==> src/rtl/fetch_sequencer_if.sv <==
// rtl/fetch_sequencer_if.sv - instruction-memory and downstream-issue handshake bundle
//
// Purpose: groups the instruction-memory req/ack port and the downstream
// valid/ready issue port of fetch_sequencer.
// Signals:
//   imem_req/imem_addr   sequencer -> memory request and address
//   imem_ack/imem_data   memory -> sequencer data valid and instruction word
//   inst_valid/inst_out/inst_pc  sequencer -> decode, registered instruction and its PC
//   inst_ready           decode -> sequencer accept
// Modports: master (sequencer side), slave (memory/decode side).
interface fetch_sequencer_if #(
  parameter int PC_W   = 8,
  parameter int INST_W = 10
);
  logic              imem_req;
  logic [PC_W-1:0]   imem_addr;
  logic              imem_ack;
  logic [INST_W-1:0] imem_data;
  logic              inst_valid;
  logic              inst_ready;
  logic [INST_W-1:0] inst_out;
  logic [PC_W-1:0]   inst_pc;

  modport master (
    output imem_req, imem_addr, inst_valid, inst_out, inst_pc,
    input  imem_ack, imem_data, inst_ready
  );

  modport slave (
    input  imem_req, imem_addr, inst_valid, inst_out, inst_pc,
    output imem_ack, imem_data, inst_ready
  );
endinterface

==> src/rtl/fetch_sequencer.sv <==
// rtl/fetch_sequencer.sv - variable-latency instruction-fetch sequencer
//
// Purpose: fetches instructions over a req/ack memory port, holds each one
// registered on a valid/ready issue port, applies relative/absolute branches
// and halt on consume, and keeps retired-instruction and active-cycle counters.
// Optional build macro: STALL_COUNT_EN adds StallCounter.
// Ports:
//   CLK, RST_N        clock (rising edge), asynchronous active-low reset
//   start             synchronous restart from START_PC, clears counters
//   halt_req          consumed instruction is a halt
//   branch            00 none, 01 relative, 10 absolute, 11 none
//   branch_target     signed offset or absolute address
//   bus               fetch_sequencer_if.master (imem_* and inst_* handshakes)
//   PC                current fetch PC
//   halted            sequencer is halted
//   InstCounter       retired instruction count
//   CycleCounter      cycles spent in FETCH or ISSUE
//   StallCounter      (STALL_COUNT_EN only) FETCH-without-ack plus ISSUE-without-ready cycles
module fetch_sequencer #(
  parameter int              PC_W     = 8,
  parameter int              INST_W   = 10,
  parameter int              CNT_W    = 16,
  parameter logic [PC_W-1:0] START_PC = '0
) (
  input  logic                 CLK,
  input  logic                 RST_N,
  input  logic                 start,
  input  logic                 halt_req,
  input  logic [1:0]           branch,
  input  logic [PC_W-1:0]      branch_target,
  fetch_sequencer_if.master    bus,
  output logic [PC_W-1:0]      PC,
  output logic                 halted,
  output logic [CNT_W-1:0]     InstCounter,
  output logic [CNT_W-1:0]     CycleCounter
`ifdef STALL_COUNT_EN
  ,
  output logic [CNT_W-1:0]     StallCounter
`endif
);

  localparam logic [1:0] IDLE   = 2'd0;
  localparam logic [1:0] FETCH  = 2'd1;
  localparam logic [1:0] ISSUE  = 2'd2;
  localparam logic [1:0] HALTED = 2'd3;

  localparam logic [CNT_W-1:0] CNT_ONE = CNT_W'(1);
  localparam logic [PC_W-1:0]  PC_ONE  = PC_W'(1);

  logic [1:0]        state_q, state_d;
  logic [PC_W-1:0]   pc_q, pc_d;
  logic [INST_W-1:0] inst_out_q, inst_out_d;
  logic [PC_W-1:0]   inst_pc_q, inst_pc_d;
  logic [CNT_W-1:0]  inst_cnt_q, inst_cnt_d;
  logic [CNT_W-1:0]  cyc_cnt_q, cyc_cnt_d;
`ifdef STALL_COUNT_EN
  logic [CNT_W-1:0]  stall_cnt_q, stall_cnt_d;
`endif

  logic [PC_W-1:0]   next_pc;

  // Branch offset and PC share a width, so the adder's natural wrap is the
  // sign-extended, truncated relative target.
  always_comb begin
    next_pc = inst_pc_q + PC_ONE;
    case (branch)
      2'b01:   next_pc = inst_pc_q + branch_target;
      2'b10:   next_pc = branch_target;
      default: next_pc = inst_pc_q + PC_ONE;
    endcase
  end

  always_comb begin
    state_d    = state_q;
    pc_d       = pc_q;
    inst_out_d = inst_out_q;
    inst_pc_d  = inst_pc_q;
    inst_cnt_d = inst_cnt_q;
    cyc_cnt_d  = cyc_cnt_q;
`ifdef STALL_COUNT_EN
    stall_cnt_d = stall_cnt_q;
`endif
    if (start) begin
      // Restart abandons any in-flight fetch; an ack this cycle is dropped.
      state_d    = FETCH;
      pc_d       = START_PC;
      inst_cnt_d = '0;
      cyc_cnt_d  = '0;
`ifdef STALL_COUNT_EN
      stall_cnt_d = '0;
`endif
    end else begin
      case (state_q)
        FETCH: begin
          cyc_cnt_d = cyc_cnt_q + CNT_ONE;
          if (bus.imem_ack) begin
            inst_out_d = bus.imem_data;
            inst_pc_d  = pc_q;
            state_d    = ISSUE;
          end
`ifdef STALL_COUNT_EN
          else begin
            stall_cnt_d = stall_cnt_q + CNT_ONE;
          end
`endif
        end
        ISSUE: begin
          cyc_cnt_d = cyc_cnt_q + CNT_ONE;
          if (bus.inst_ready) begin
            inst_cnt_d = inst_cnt_q + CNT_ONE;
            if (halt_req) begin
              state_d = HALTED;
            end else begin
              pc_d    = next_pc;
              state_d = FETCH;
            end
          end
`ifdef STALL_COUNT_EN
          else begin
            stall_cnt_d = stall_cnt_q + CNT_ONE;
          end
`endif
        end
        IDLE:    state_d = IDLE;
        HALTED:  state_d = HALTED;
        default: state_d = IDLE;
      endcase
    end
  end

  always_ff @(posedge CLK or negedge RST_N) begin
    if (!RST_N) begin
      state_q    <= IDLE;
      pc_q       <= START_PC;
      inst_out_q <= '0;
      inst_pc_q  <= '0;
      inst_cnt_q <= '0;
      cyc_cnt_q  <= '0;
`ifdef STALL_COUNT_EN
      stall_cnt_q <= '0;
`endif
    end else begin
      state_q    <= state_d;
      pc_q       <= pc_d;
      inst_out_q <= inst_out_d;
      inst_pc_q  <= inst_pc_d;
      inst_cnt_q <= inst_cnt_d;
      cyc_cnt_q  <= cyc_cnt_d;
`ifdef STALL_COUNT_EN
      stall_cnt_q <= stall_cnt_d;
`endif
    end
  end

  assign bus.imem_req   = (state_q == FETCH);
  assign bus.imem_addr  = pc_q;
  assign bus.inst_valid = (state_q == ISSUE);
  assign bus.inst_out   = inst_out_q;
  assign bus.inst_pc    = inst_pc_q;
  assign PC             = pc_q;
  assign halted         = (state_q == HALTED);
  assign InstCounter    = inst_cnt_q;
  assign CycleCounter   = cyc_cnt_q;
`ifdef STALL_COUNT_EN
  assign StallCounter   = stall_cnt_q;
`endif

endmodule
==> src/flat_wrapper.sv <==
// flat-port wrapper written by rule: the top's interface ports become plain ports
module fetch_sequencer_flat 
#(
  parameter int              PC_W     = 8,
  parameter int              INST_W   = 10,
  parameter int              CNT_W    = 16,
  parameter logic [PC_W-1:0] START_PC = '0
)
  (CLK, RST_N, start, halt_req, branch, branch_target, PC, halted, InstCounter, CycleCounter, bus_imem_req, bus_imem_addr, bus_inst_valid, bus_inst_out, bus_inst_pc, bus_imem_ack, bus_imem_data, bus_inst_ready);
  fetch_sequencer_if #(.PC_W(PC_W), .INST_W(INST_W)) bus_i ();
  input  logic CLK;
  input  logic RST_N;
  input  logic start;
  input  logic halt_req;
  input  logic [1:0] branch;
  input  logic [PC_W-1:0] branch_target;
  output logic [PC_W-1:0] PC;
  output logic halted;
  output logic [CNT_W-1:0] InstCounter;
  output logic [CNT_W-1:0] CycleCounter;
  output wire logic [$bits(bus_i.imem_req)-1:0] bus_imem_req;
  output wire logic [$bits(bus_i.imem_addr)-1:0] bus_imem_addr;
  output wire logic [$bits(bus_i.inst_valid)-1:0] bus_inst_valid;
  output wire logic [$bits(bus_i.inst_out)-1:0] bus_inst_out;
  output wire logic [$bits(bus_i.inst_pc)-1:0] bus_inst_pc;
  input wire logic [$bits(bus_i.imem_ack)-1:0] bus_imem_ack;
  input wire logic [$bits(bus_i.imem_data)-1:0] bus_imem_data;
  input wire logic [$bits(bus_i.inst_ready)-1:0] bus_inst_ready;
  assign bus_imem_req = bus_i.imem_req;
  assign bus_imem_addr = bus_i.imem_addr;
  assign bus_inst_valid = bus_i.inst_valid;
  assign bus_inst_out = bus_i.inst_out;
  assign bus_inst_pc = bus_i.inst_pc;
  assign bus_i.imem_ack = bus_imem_ack;
  assign bus_i.imem_data = bus_imem_data;
  assign bus_i.inst_ready = bus_inst_ready;
  fetch_sequencer #(.PC_W(PC_W), .INST_W(INST_W), .CNT_W(CNT_W), .START_PC(START_PC)) u_core (.CLK(CLK), .RST_N(RST_N), .start(start), .halt_req(halt_req), .branch(branch), .branch_target(branch_target), .bus(bus_i), .PC(PC), .halted(halted), .InstCounter(InstCounter), .CycleCounter(CycleCounter));
endmodule
==> config.mk <==
export PLATFORM = ihp-sg13g2
export DESIGN_NAME = fetch_sequencer_flat
export DESIGN_NICKNAME = d
export VERILOG_FILES = /design/src/rtl/fetch_sequencer_if.sv /design/src/rtl/fetch_sequencer.sv /design/src/flat_wrapper.sv
export SDC_FILE = /design/constraint.sdc
export NUM_CORES = 1
export LEC_CHECK = 0
export ABC_AREA = 1
export BUFFER_PORTS_ARGS = -buffer_cell sg13g2_buf_2
export CAP_MARGIN = 5
export CORE_AREA = 18 18 166 169
export CTS_BUF_LIST = sg13g2_buf_4 sg13g2_buf_8
export CTS_CLUSTER_DIAMETER = 200
export DETAILED_ROUTE_END_ITERATION = 10
export DIE_AREA = 0 0 184 187
export PLACE_DENSITY = 0.45
export SLEW_MARGIN = 30
export SYNTH_ARGS = -nofsm -noshare
export SYNTH_HDL_FRONTEND = slang
export SYNTH_SLANG_ARGS = --single-unit
==> constraint.sdc <==
create_clock -name CLK -period 3 [get_ports CLK]
set_clock_uncertainty 0.1 [all_clocks]
set_input_delay 0.3 -clock CLK [delete_from_list [all_inputs] [get_ports CLK]]
set_output_delay 0.3 -clock CLK [all_outputs]
set_load 0.005 [all_outputs]
==> results of run 1 <==
## path summary, 6_finish.rpt
check	end	cells after the start	slack [ps]
worst max-delay path	u_core.CycleCounter[15]$_DFFE_PN0P_	18	1090
worst min-delay path	u_core.bus.inst_out[9]$_DFFE_PN0P_	2	170
worst max register to register	u_core.CycleCounter[15]$_DFFE_PN0P_	18	1090
worst min register to register	u_core.InstCounter[15]$_DFFE_PN0P_	1	190
max in group asynchronous	u_core.bus.inst_out[7]$_DFFE_PN0P_	4	1860
min in group asynchronous	u_core.InstCounter[11]$_DFFE_PN0P_	1	210
## final cells by class
cell class,instances,area [um2]
Clock buffer,17,401.0
Sequential cell,60,2939
Inverter,47,259.5
Timing Repair Buffer,115,1005
Clock inverter,4,21.77
Fill cell,1493,15050
Multi-Input combinational cell,220,2048
## registers in the layout, indices dropped and copies added (netlist names)
| signal | count |
|---|---|
| u_core.state_q | 2 |
| u_core.PC | 8 |
| u_core.bus.inst_pc | 8 |
| u_core.InstCounter | 16 |
| u_core.bus.inst_out | 10 |
| u_core.CycleCounter | 16 |
## critical path: stages (launching register included)
cell and delay [ps]:
dfrbpq_1 210, inv_2 50, nand2_2 60, nand2_2 60
nand2_2 60, nor2b_2 80, nand2_2 70, nor2b_2 80
nand2_2 70, nor2b_2 90, nand2_2 70, nor2b_2 90
nand2_2 70, nor2b_2 90, nand3_1 170, nor3_2 160
and2_1 140, nor2_2 40, nor2_2 50
## kinds of logic (layout without fill, tap and decap cells)
| kind of cell | count (synthesis) | in the layout |
|---|---|---|
| and+or+nand+nor | 172 | 172 |
| muxes | 10 | 10 |
| AOI/OAI and AO/OA | 31 | 31 |
| DFF | 60 | 60 |
| buffers and inverters | 62 | 183 |
| xor gates and xnor gates | 7 | 7 |
## layout by cell type, fill, tap and decap left out
cell type	synthesis	layout
nand2_2	8	8
nor2b_2	5	5
mux2_1	10	10
a21oi_1	9	9
inv_1	45	49
nor4_1	2	2
buf_8	0	17
nand4_1	3	3
xnor2_1	7	7
nor3_1	30	30
nand2b_1	9	9
and2_1	2	2
nor2_1	39	39
nor3_2	1	1
nor2_2	7	7
inv_2	2	2
and3_1	1	1
o21ai_1	22	22
buf_1	15	21
dfrbpq_1	60	60
nor2b_1	7	7
nand2_1	39	39
nand3_1	19	19
buf_2	0	94
## through the flow
stage / power [mW] / area (um2) / util, %
after floorplan: 1.260 / 5356 / -
after global placement: 1.353 / 6252 / 28.78
after detailed placement: 1.355 / 6252 / 28.78
after CTS: 2.020 / 6675 / 30.73
after global routing: 2.075 / 6675 / 30.73
final: 1.994 / 6675 / 30.73
## per-layer routing
layer,vias up,wire length [um]
Metal3,4,5873
Metal2,1104,6125
Metal5,-,0
Metal4,0,8
Metal1,1378,-
## where the power goes
part / internal, mW / total (mW) / switching [mW]
registers: 1.16 / 1.18 / 0.0217
clock network: 0.415 / 0.652 / 0.237
logic: 0.0844 / 0.164 / 0.0798
==> out/qor.yml, run 1 <==
outcome: "finished with violations"
violations: "max-fanout violations"
pre_cts_ws_ps: 1055
grt_overflow: 0
placementRows: 39
cp-start-kind: "flip-flop"
tns_ps: 0
syn_area_mm2: 0.005356
fmax_mhz: 523.6
drv_fanout: 1
cts_hold_buf: 0
cts_buffers: 17
rsz0062_at_grt: "false"
drtIter0Drc: 72
avgRoutedWirePerCell_um: 25.93
viasPerCell: 5.369
yosysMostFrequentCell: "dfrbpq_1"
r2r_start: "u_core.state_q[1]$_DFFE_PN0P_"
hp-class: "in -> reg"
die_h_um: 187
slew_violations: 0
metal4_usage_pct: 0
setup_violations: 0
ios: 95
synth_cell_types: 22
initial_core_util_pct: 24.66
gp_congestion: 0.4886
yosys-top-cells-count: "dfrbpq_1 (60), inv_1 (45), nand2_1 (39), nor2_1 (39), nor3_1 (30)"
grtUsageTotal_pct: 4.849
synth-seq-area-share_pct: 54.88
synth_comb_area_leader: "simple AND/OR/NAND/NOR gates"
antenna_found_initial: 0
final_cells: 463
setup_ws_ps: 1090
grt_pass1_wl_um: 18350
syn_to_final_growth_pct: 24.63
hold_viol: 0
worstHoldStart: "bus_imem_data[9]"
synth_nets: 368
clock_latency_ps: 220
drt_first_pass_iters: 4
synth-compound-area-share_pct: 5.251
critPathCaptureType: "flip-flop"
drc: 0
powerDensity_mw_per_mm2: 298.7
n_tap_cell: 0
synth-xor-area-share_pct: 1.897
clockRootBuffer: "buf_8"
drv_cap: 0
peakVddDrop_v: 0.001605
ant_nets: 0
critPathMaxFanout: 4
core_mm2: 0.02172
drive_gt1_share_pct: 28.94
clk_path_buf_depth: 2
grt_busiest_layer: "Metal2"
worst_pin_slew_ps: 457.1
whs_ps: 169.2
synthMuxAreaShare_pct: 3.388
synth_seq_cells: 60
die_w_um: 184
fin_crit_sh_pct: 63.66
clkSinkCount: 60
synth_top_area_share_pct: 54.88
diodes: 0
synth_ff_type: "dfrbpq_1"
path_clk_slew_ps: 30
synth.avg_cell_area_um2: 15.66
dp.cells: 442
post-cts-setup-buffers: 0
via_count: 2486
grt_max_degree: 17
max_slew_margin_pct: 81.77
worstSetupStartpoint: "u_core.state_q[1]$_DFFE_PN0P_"
synth_simple_gate_area_share_pct: 27.71
grt_pass1_vias: 2695
cts_resized: 0
routed_wirelength_um: 12010
grt_use_metal2_pct: 11.21
ys_top_cells_by_area: "dfrbpq_1 (55%), nand2_1 (5.3%), nor2_1 (5.3%)"
yosys_warnings: 1
portBuffers: 94
hpwlAfterDp_um: 9620
fin_nets: 487
p_leak_nw: 966.2
die_area_mm2: 0.03441
period_needed_ps: 1910
cp_data_required_time_ps: 3000
synth_top_area_cell: "dfrbpq_1"
crit_type: "reg -> reg"
cts_tree: "done"
syn_inst: 342
h-tree-depth: 4
metal3_usage_pct: 8.484
cp.arrival_ps: 1910
(Power assumes the default switching activity.)
==> run 2: changes to the inputs <==
Clock period 3 ns to 1.8 ns, I/O delays scaled along.
==> run 2 against run 1 <==
Compared with the run above:
- the run still ends with max-fanout violations unresolved
- wire length increased by 2.6%
- combinational power rose by 73%
- final area up 3.1%
- worst hold slack got worse by 120 ps
==> out/qor.yml, run 2 (synthesized netlist as in run 1, its figures left out) <==
peakVddDrop_v: 0.003428
grt_busiest_layer: "Metal2"
drv_fanout: 1
grt_pass1_wl_um: 18650
ios: 95
path_clk_slew_ps: 30
drive_gt1_share_pct: 30.25
cts_buffers: 17
grt_overflow: 0
portBuffers: 94
mostFrequentLayoutCell: "buf_2"
routed_wirelength_um: 12320
final_cells: 486
n_tap_cell: 0
drtIter0Drc: 97
grt_pass1_vias: 2699
viasPerCell: 5.226
setup_violations: 0
clk_path_buf_depth: 2
syn_to_final_growth_pct: 28.49
powerDensity_mw_per_mm2: 484.6
fin_nets: 510
cp-start-kind: "flip-flop"
h-tree-depth: 4
outcome: "finished with violations"
max_slew_margin_pct: 83.97
hp-class: "in -> reg"
clkSinkCount: 60
metal3_usage_pct: 8.857
multi_input_area_mm2: 0.002077
core_mm2: 0.02172
fillers: 1503
grtUsageTotal_pct: 4.950
whs_ps: 49.29
initial_core_util_pct: 24.66
p_leak_nw: 950.3
rsz0062_at_grt: "true"
grt_max_degree: 17
worst_pin_slew_ps: 402.0
drt_first_pass_iters: 4
critPathCaptureType: "flip-flop"
clockRootBuffer: "buf_8"
dp.cells: 453
die_h_um: 187
fin_crit_sh_pct: 94.90
hold_viol: 0
via_count: 2540
metal4_usage_pct: 0
cts_hold_buf: 0
diodes: 0
placementRows: 39
gp_congestion: 0.4915
ant_nets: 0
cp_data_required_time_ps: 1810
hpwlAfterDp_um: 9886
final_cell_mix: "buf_2 (98), dfrbpq_1 (58), inv_1 (49)"
avgRoutedWirePerCell_um: 25.36
period_needed_ps: 1708
cts_tree: "done"
critPathMaxFanout: 4
die_area_mm2: 0.03441
slew_violations: 0
crit_type: "reg -> reg"
fmax_mhz: 585.4
seq_area_mm2: 0.002943
drv_cap: 0
die_w_um: 184
cp.arrival_ps: 1710
drc: 0
antenna_found_initial: 0
violations: "max-fanout violations"
clock_latency_ps: 220
grt_use_metal2_pct: 11.19
[run 2: changes by cell type in the layout (fill, tap and decap cells not counted), sizes merged]
cell / before / now
buf: 132 / 155
[run 2: cell type report]
class	instances	area share, %
multi-input cells	220	30.19
inverters	47	3.770
repair buffers	138	17.14
clock buffers	17	5.827
flip-flops and latches	60	42.76
clock inverters	4	0.3164
[run 2: metrics by stage]
stage               util [%]  setup TNS, ps  worst slack (ps)  total power [mW]  cell area, um2
floorplan                  -              0             144.6             2.101            5356
global placement       29.18              0             52.72             2.261            6340
detailed placement     29.18         -8.200            -8.200             2.265            6340
CTS                    31.23              0             2.652             3.374            6784
global route           31.68         -142.3            -64.70             3.472            6882
finish                 31.68              0             91.84             3.335            6882
[run 2: routing by layer]
layer	routed length [um]	part of all wire, %
Metal5	0	0
Metal3	5986	49
Metal2	6319	51
Metal4	18	0.15
[run 2: worst paths after layout]
path                            cells after the start                                   to                          startpoint  slack, ps
worst max-delay path                               18  u_core.CycleCounter[15]$_DFFE_PN0P_       u_core.state_q[0]$_DFFE_PN0P_         90
worst min-delay path                                2   u_core.bus.inst_out[9]$_DFFE_PN0P_                    bus_imem_data[9]         50
worst max register to register                     18  u_core.CycleCounter[15]$_DFFE_PN0P_       u_core.state_q[0]$_DFFE_PN0P_         90
worst min register to register                      1   u_core.InstCounter[15]$_DFFE_PN0P_  u_core.InstCounter[15]$_DFFE_PN0P_        190
max in group asynchronous                           3   u_core.bus.inst_out[5]$_DFFE_PN0P_                               RST_N       1020
min in group asynchronous                           1   u_core.InstCounter[10]$_DFFE_PN0P_                               RST_N        110
[run 2: power by group]
| part | switching (mW) | internal (mW) |
|---|---|---|
| Sequential | 0.0345 | 1.93 |
| Clock | 0.397 | 0.692 |
| Combinational | 0.137 | 0.146 |
| Total | 0.568 | 2.77 |
[run 2: timing repair]
action | 4_1_cts | 5_1_grt
endpoints found under the setup margin | 1 | 8
setup buffers | 3 | 9
gates resized for setup | 0 | 9
pin swaps | 1 | 6
[run 2: worst max-delay path, stage by stage (launching register included)]
cell      delay, ps
dfrbpq_2        200
inv_2            40
nand2_2          70
nand2_2          60
nand2_2          60
nor2b_2          70
nand2_2          60
nor2b_2          70
nand2_2          60
nor2b_2          70
nand2_2          60
nor2b_2          80
nand2_2          60
nor2b_2          70
nand3_1         110
nor3_2          130
and2_1          140
nor2_2           50
nor2_2           40
==> run 3: changes to the inputs <==
Settings changed: ABC_AREA 1 to not set, CORE_AREA 18 18 166 169 to 18 18 137 140, CTS_BUF_LIST sg13g2_buf_4 sg13g2_buf_8 to sg13g2_buf_4 sg13g2_buf_8 sg13g2_buf_16, DIE_AREA 0 0 184 187 to 0 0 155 158, PLACE_DENSITY 0.45 to 0.69.
==> run 3 against run 2 <==
Compared with the run above:
- worst hold slack gained 31 ps
- via count increased by 24%
- core utilization up 25 points
- register-to-register slack improved by 60 ps
- the flow still finishes with violations (max-fanout violations)
- global-route usage up 2.6 points
- critical path depth down 11
- count of clock-buffer cells in the layout unchanged
- flip-flop and latch count is the same
- critical endpoint is now u_core.PC[7]$_DFFE_PN0P_
- clock power is 68% higher
- non-clock buffer count is 15 higher
==> out/qor.yml, run 3 <==
cts_tree: "done"
mostFrequentLayoutCell: "buf_2"
drive_gt1_share_pct: 21.39
viasPerCell: 5.908
cp-start-kind: "flip-flop"
syn_to_final_growth_pct: 32.87
syn_area_mm2: 0.006165
antenna_found_initial: 0
synth_seq_cells: 60
synth.avg_cell_area_um2: 15.97
yosys_warnings: 1
avgRoutedWirePerCell_um: 25.04
hold_end: "u_core.PC[7]$_DFFE_PN0P_"
core_mm2: 0.01434
synth_cell_types: 29
yosys-top-cells-count: "dfrbpq_1 (60), nor2_1 (57), nand2_1 (31), o21ai_1 (31), buf_1 (24)"
max_stage_delay_ps: 270
hold_viol: 0
worst_pin_slew_ps: 365.0
drv_cap: 0
synth_ff_type: "dfrbpq_1"
clock_latency_ps: 450
period_needed_ps: 1649
drt_first_pass_iters: 4
cp_data_required_time_ps: 2020
fin_crit_sh_pct: 91.61
synth_top_area_cell: "dfrbpq_1"
synth-seq-area-share_pct: 47.68
dp.cells: 490
synth_top_area_share_pct: 47.68
tns_ps: 0
max_slew_margin_pct: 85.44
ant_nets: 0
slew_violations: 0
critPathMaxFanout: 8
critPathBufInv: 0
fmax_mhz: 606.4
clkSinkCount: 60
drtIter0Drc: 234
fillers: 788
violations: "max-fanout violations"
placementRows: 32
r2r_cells: 7
grtUsageTotal_pct: 7.577
finalPower_mw: 4.048
crit_chain: "nand3_1, a21oi_1, or3_1, nand3_1, a221oi_1, xnor2_1, o21ai_1"
gp_congestion: 0.4820
fin_nets: 557
post-cts-setup-buffers: 0
r2r_end: "u_core.PC[7]$_DFFE_PN0P_"
initial_core_util_pct: 42.99
h-tree-depth: 4
hpwlAfterDp_um: 10350
die_h_um: 158
n_tap_cell: 0
yosysMostFrequentCell: "dfrbpq_1"
peakVddDrop_v: 0.006537
portBuffers: 94
hp-class: "in -> reg"
die_area_mm2: 0.02449
rsz0062_at_grt: "false"
cp_common_cell: "nand3_1"
ys_top_cells_by_area: "dfrbpq_1 (48%), nor2_1 (6.7%), mux2_1 (5.3%)"
path_clk_slew_ps: 30
cp.arrival_ps: 1870
cp_top_family: "compound AO/OA/AOI/OAI gates"
crit_type: "reg -> reg"
clockRootBuffer: "buf_4"
grt_pass1_vias: 3135
diodes: 0
holdPathStages: 5
final_cells: 533
die_w_um: 155
r2r_start: "u_core.bus.inst_pc[0]$_DFFE_PN0P_"
outcome: "finished with violations"
p_leak_nw: 439.3
syn_inst: 386
setup_violations: 0
final_cell_mix: "buf_2 (94), dfrbpq_1 (60), nor2_1 (57)"
slowest_stage: "dfrbpq_1"
worstHoldStart: "branch_target[5]"
whs_ps: 80.68
synth_nets: 412
grt_pass1_wl_um: 20920
routed_wirelength_um: 13350
grt_max_degree: 17
critPathCaptureType: "flip-flop"
r2r_slack_ps: 150
ios: 95
grt_overflow: 0
powerDensity_mw_per_mm2: 494.1
via_count: 3149
drv_fanout: 1
drc: 0
cts_buffers: 17
clk_path_buf_depth: 2
==> run 3: cell types whose count changed after synthesis, moves of 9 or more <==
cell	change
xor2_1	+22
inv_1	-30
buf_1	+9
nor3_1	-14
nor2_1	+18
and2_1	+9
o21ai_1	+9
==> run 3: worst max-delay path by stage <==
stage / startpoint / endpoint / slack (ps) / depth (start not counted)
after detailed placement: branch[0] / u_core.PC[7]$_DFFE_PN0P_ / 100 / 9
after global placement: branch[0] / u_core.PC[5]$_DFFE_PN0P_ / 190 / 9
after global routing: u_core.bus.inst_pc[0]$_DFFE_PN0P_ / u_core.PC[7]$_DFFE_PN0P_ / 40 / 7
after CTS: u_core.bus.inst_pc[0]$_DFFE_PN0P_ / u_core.PC[7]$_DFFE_PN0P_ / 170 / 7
after floorplan: u_core.state_q[0]$_DFFE_PN0P_ / u_core.InstCounter[15]$_DFFE_PN0P_ / 250 / 8
final: u_core.bus.inst_pc[0]$_DFFE_PN0P_ / u_core.PC[7]$_DFFE_PN0P_ / 150 / 7
==> run 3: repair_timing <==
item	4_1_cts	5_1_grt
hold buffers	22	0
resized for setup	0	0
endpoints found under the hold margin	25	0
==> run 3: cell families after synthesis <==
family                    synth area share [%]
and+or+nand+nor                          22.46
AOI/OAI and AO/OA                        11.03
DFF                                      47.68
buffers and inverters                    4.827
xor gates and xnor gates                 8.711
muxes                                    5.297
==> run 3: through the flow <==
| stage | setup WS (ps) | area [um2] | utilization, % |
|---|---|---|---|
| finish | 150.9 | 8192 | 57.12 |
| global route | 39.98 | 8192 | 57.12 |
| CTS | 173.6 | 8192 | 57.12 |
| detailed placement | 101.9 | 7071 | 49.30 |
| global placement | 186.9 | 7071 | 49.30 |
| floorplan | 252.6 | 6165 | - |
==> run 3: cell type report <==
cell class / instances / area (um2) / share of cell area, %
Clock buffer: 17 / 740.3 / 9.037
Sequential cell: 60 / 2939 / 35.88
Inverter: 15 / 81.65 / 0.9967
Clock inverter: 4 / 21.77 / 0.2658
Timing Repair Buffer: 153 / 1481 / 18.07
Multi-Input combinational cell: 284 / 2928 / 35.75
==> run 3: report_power, final <==
group          internal (mW)  total, mW  switching, mW
logic                  0.152      0.288          0.136
clock network           1.36       1.83          0.473
registers               1.89       1.93         0.0342
==> run 3: routing by layer <==
| metal | wire (um) | share of wire [%] | track usage [%] | vias up |
|---|---|---|---|---|
| Metal5 | 13 | 0.097 | 0 | - |
| Metal4 | 414 | 3.1 | 0.07710 | 3 |
| Metal3 | 5557 | 42 | 11.01 | 80 |
| Metal2 | 7360 | 55 | 20.49 | 1402 |
| Metal1 | - | - | - | 1664 |
==> run 3: worst min-delay path, cell delays in order <==
cell	delay, ps
buf_2	70
o21ai_1	100
a221oi_1	90
xnor2_1	100
o21ai_1	50
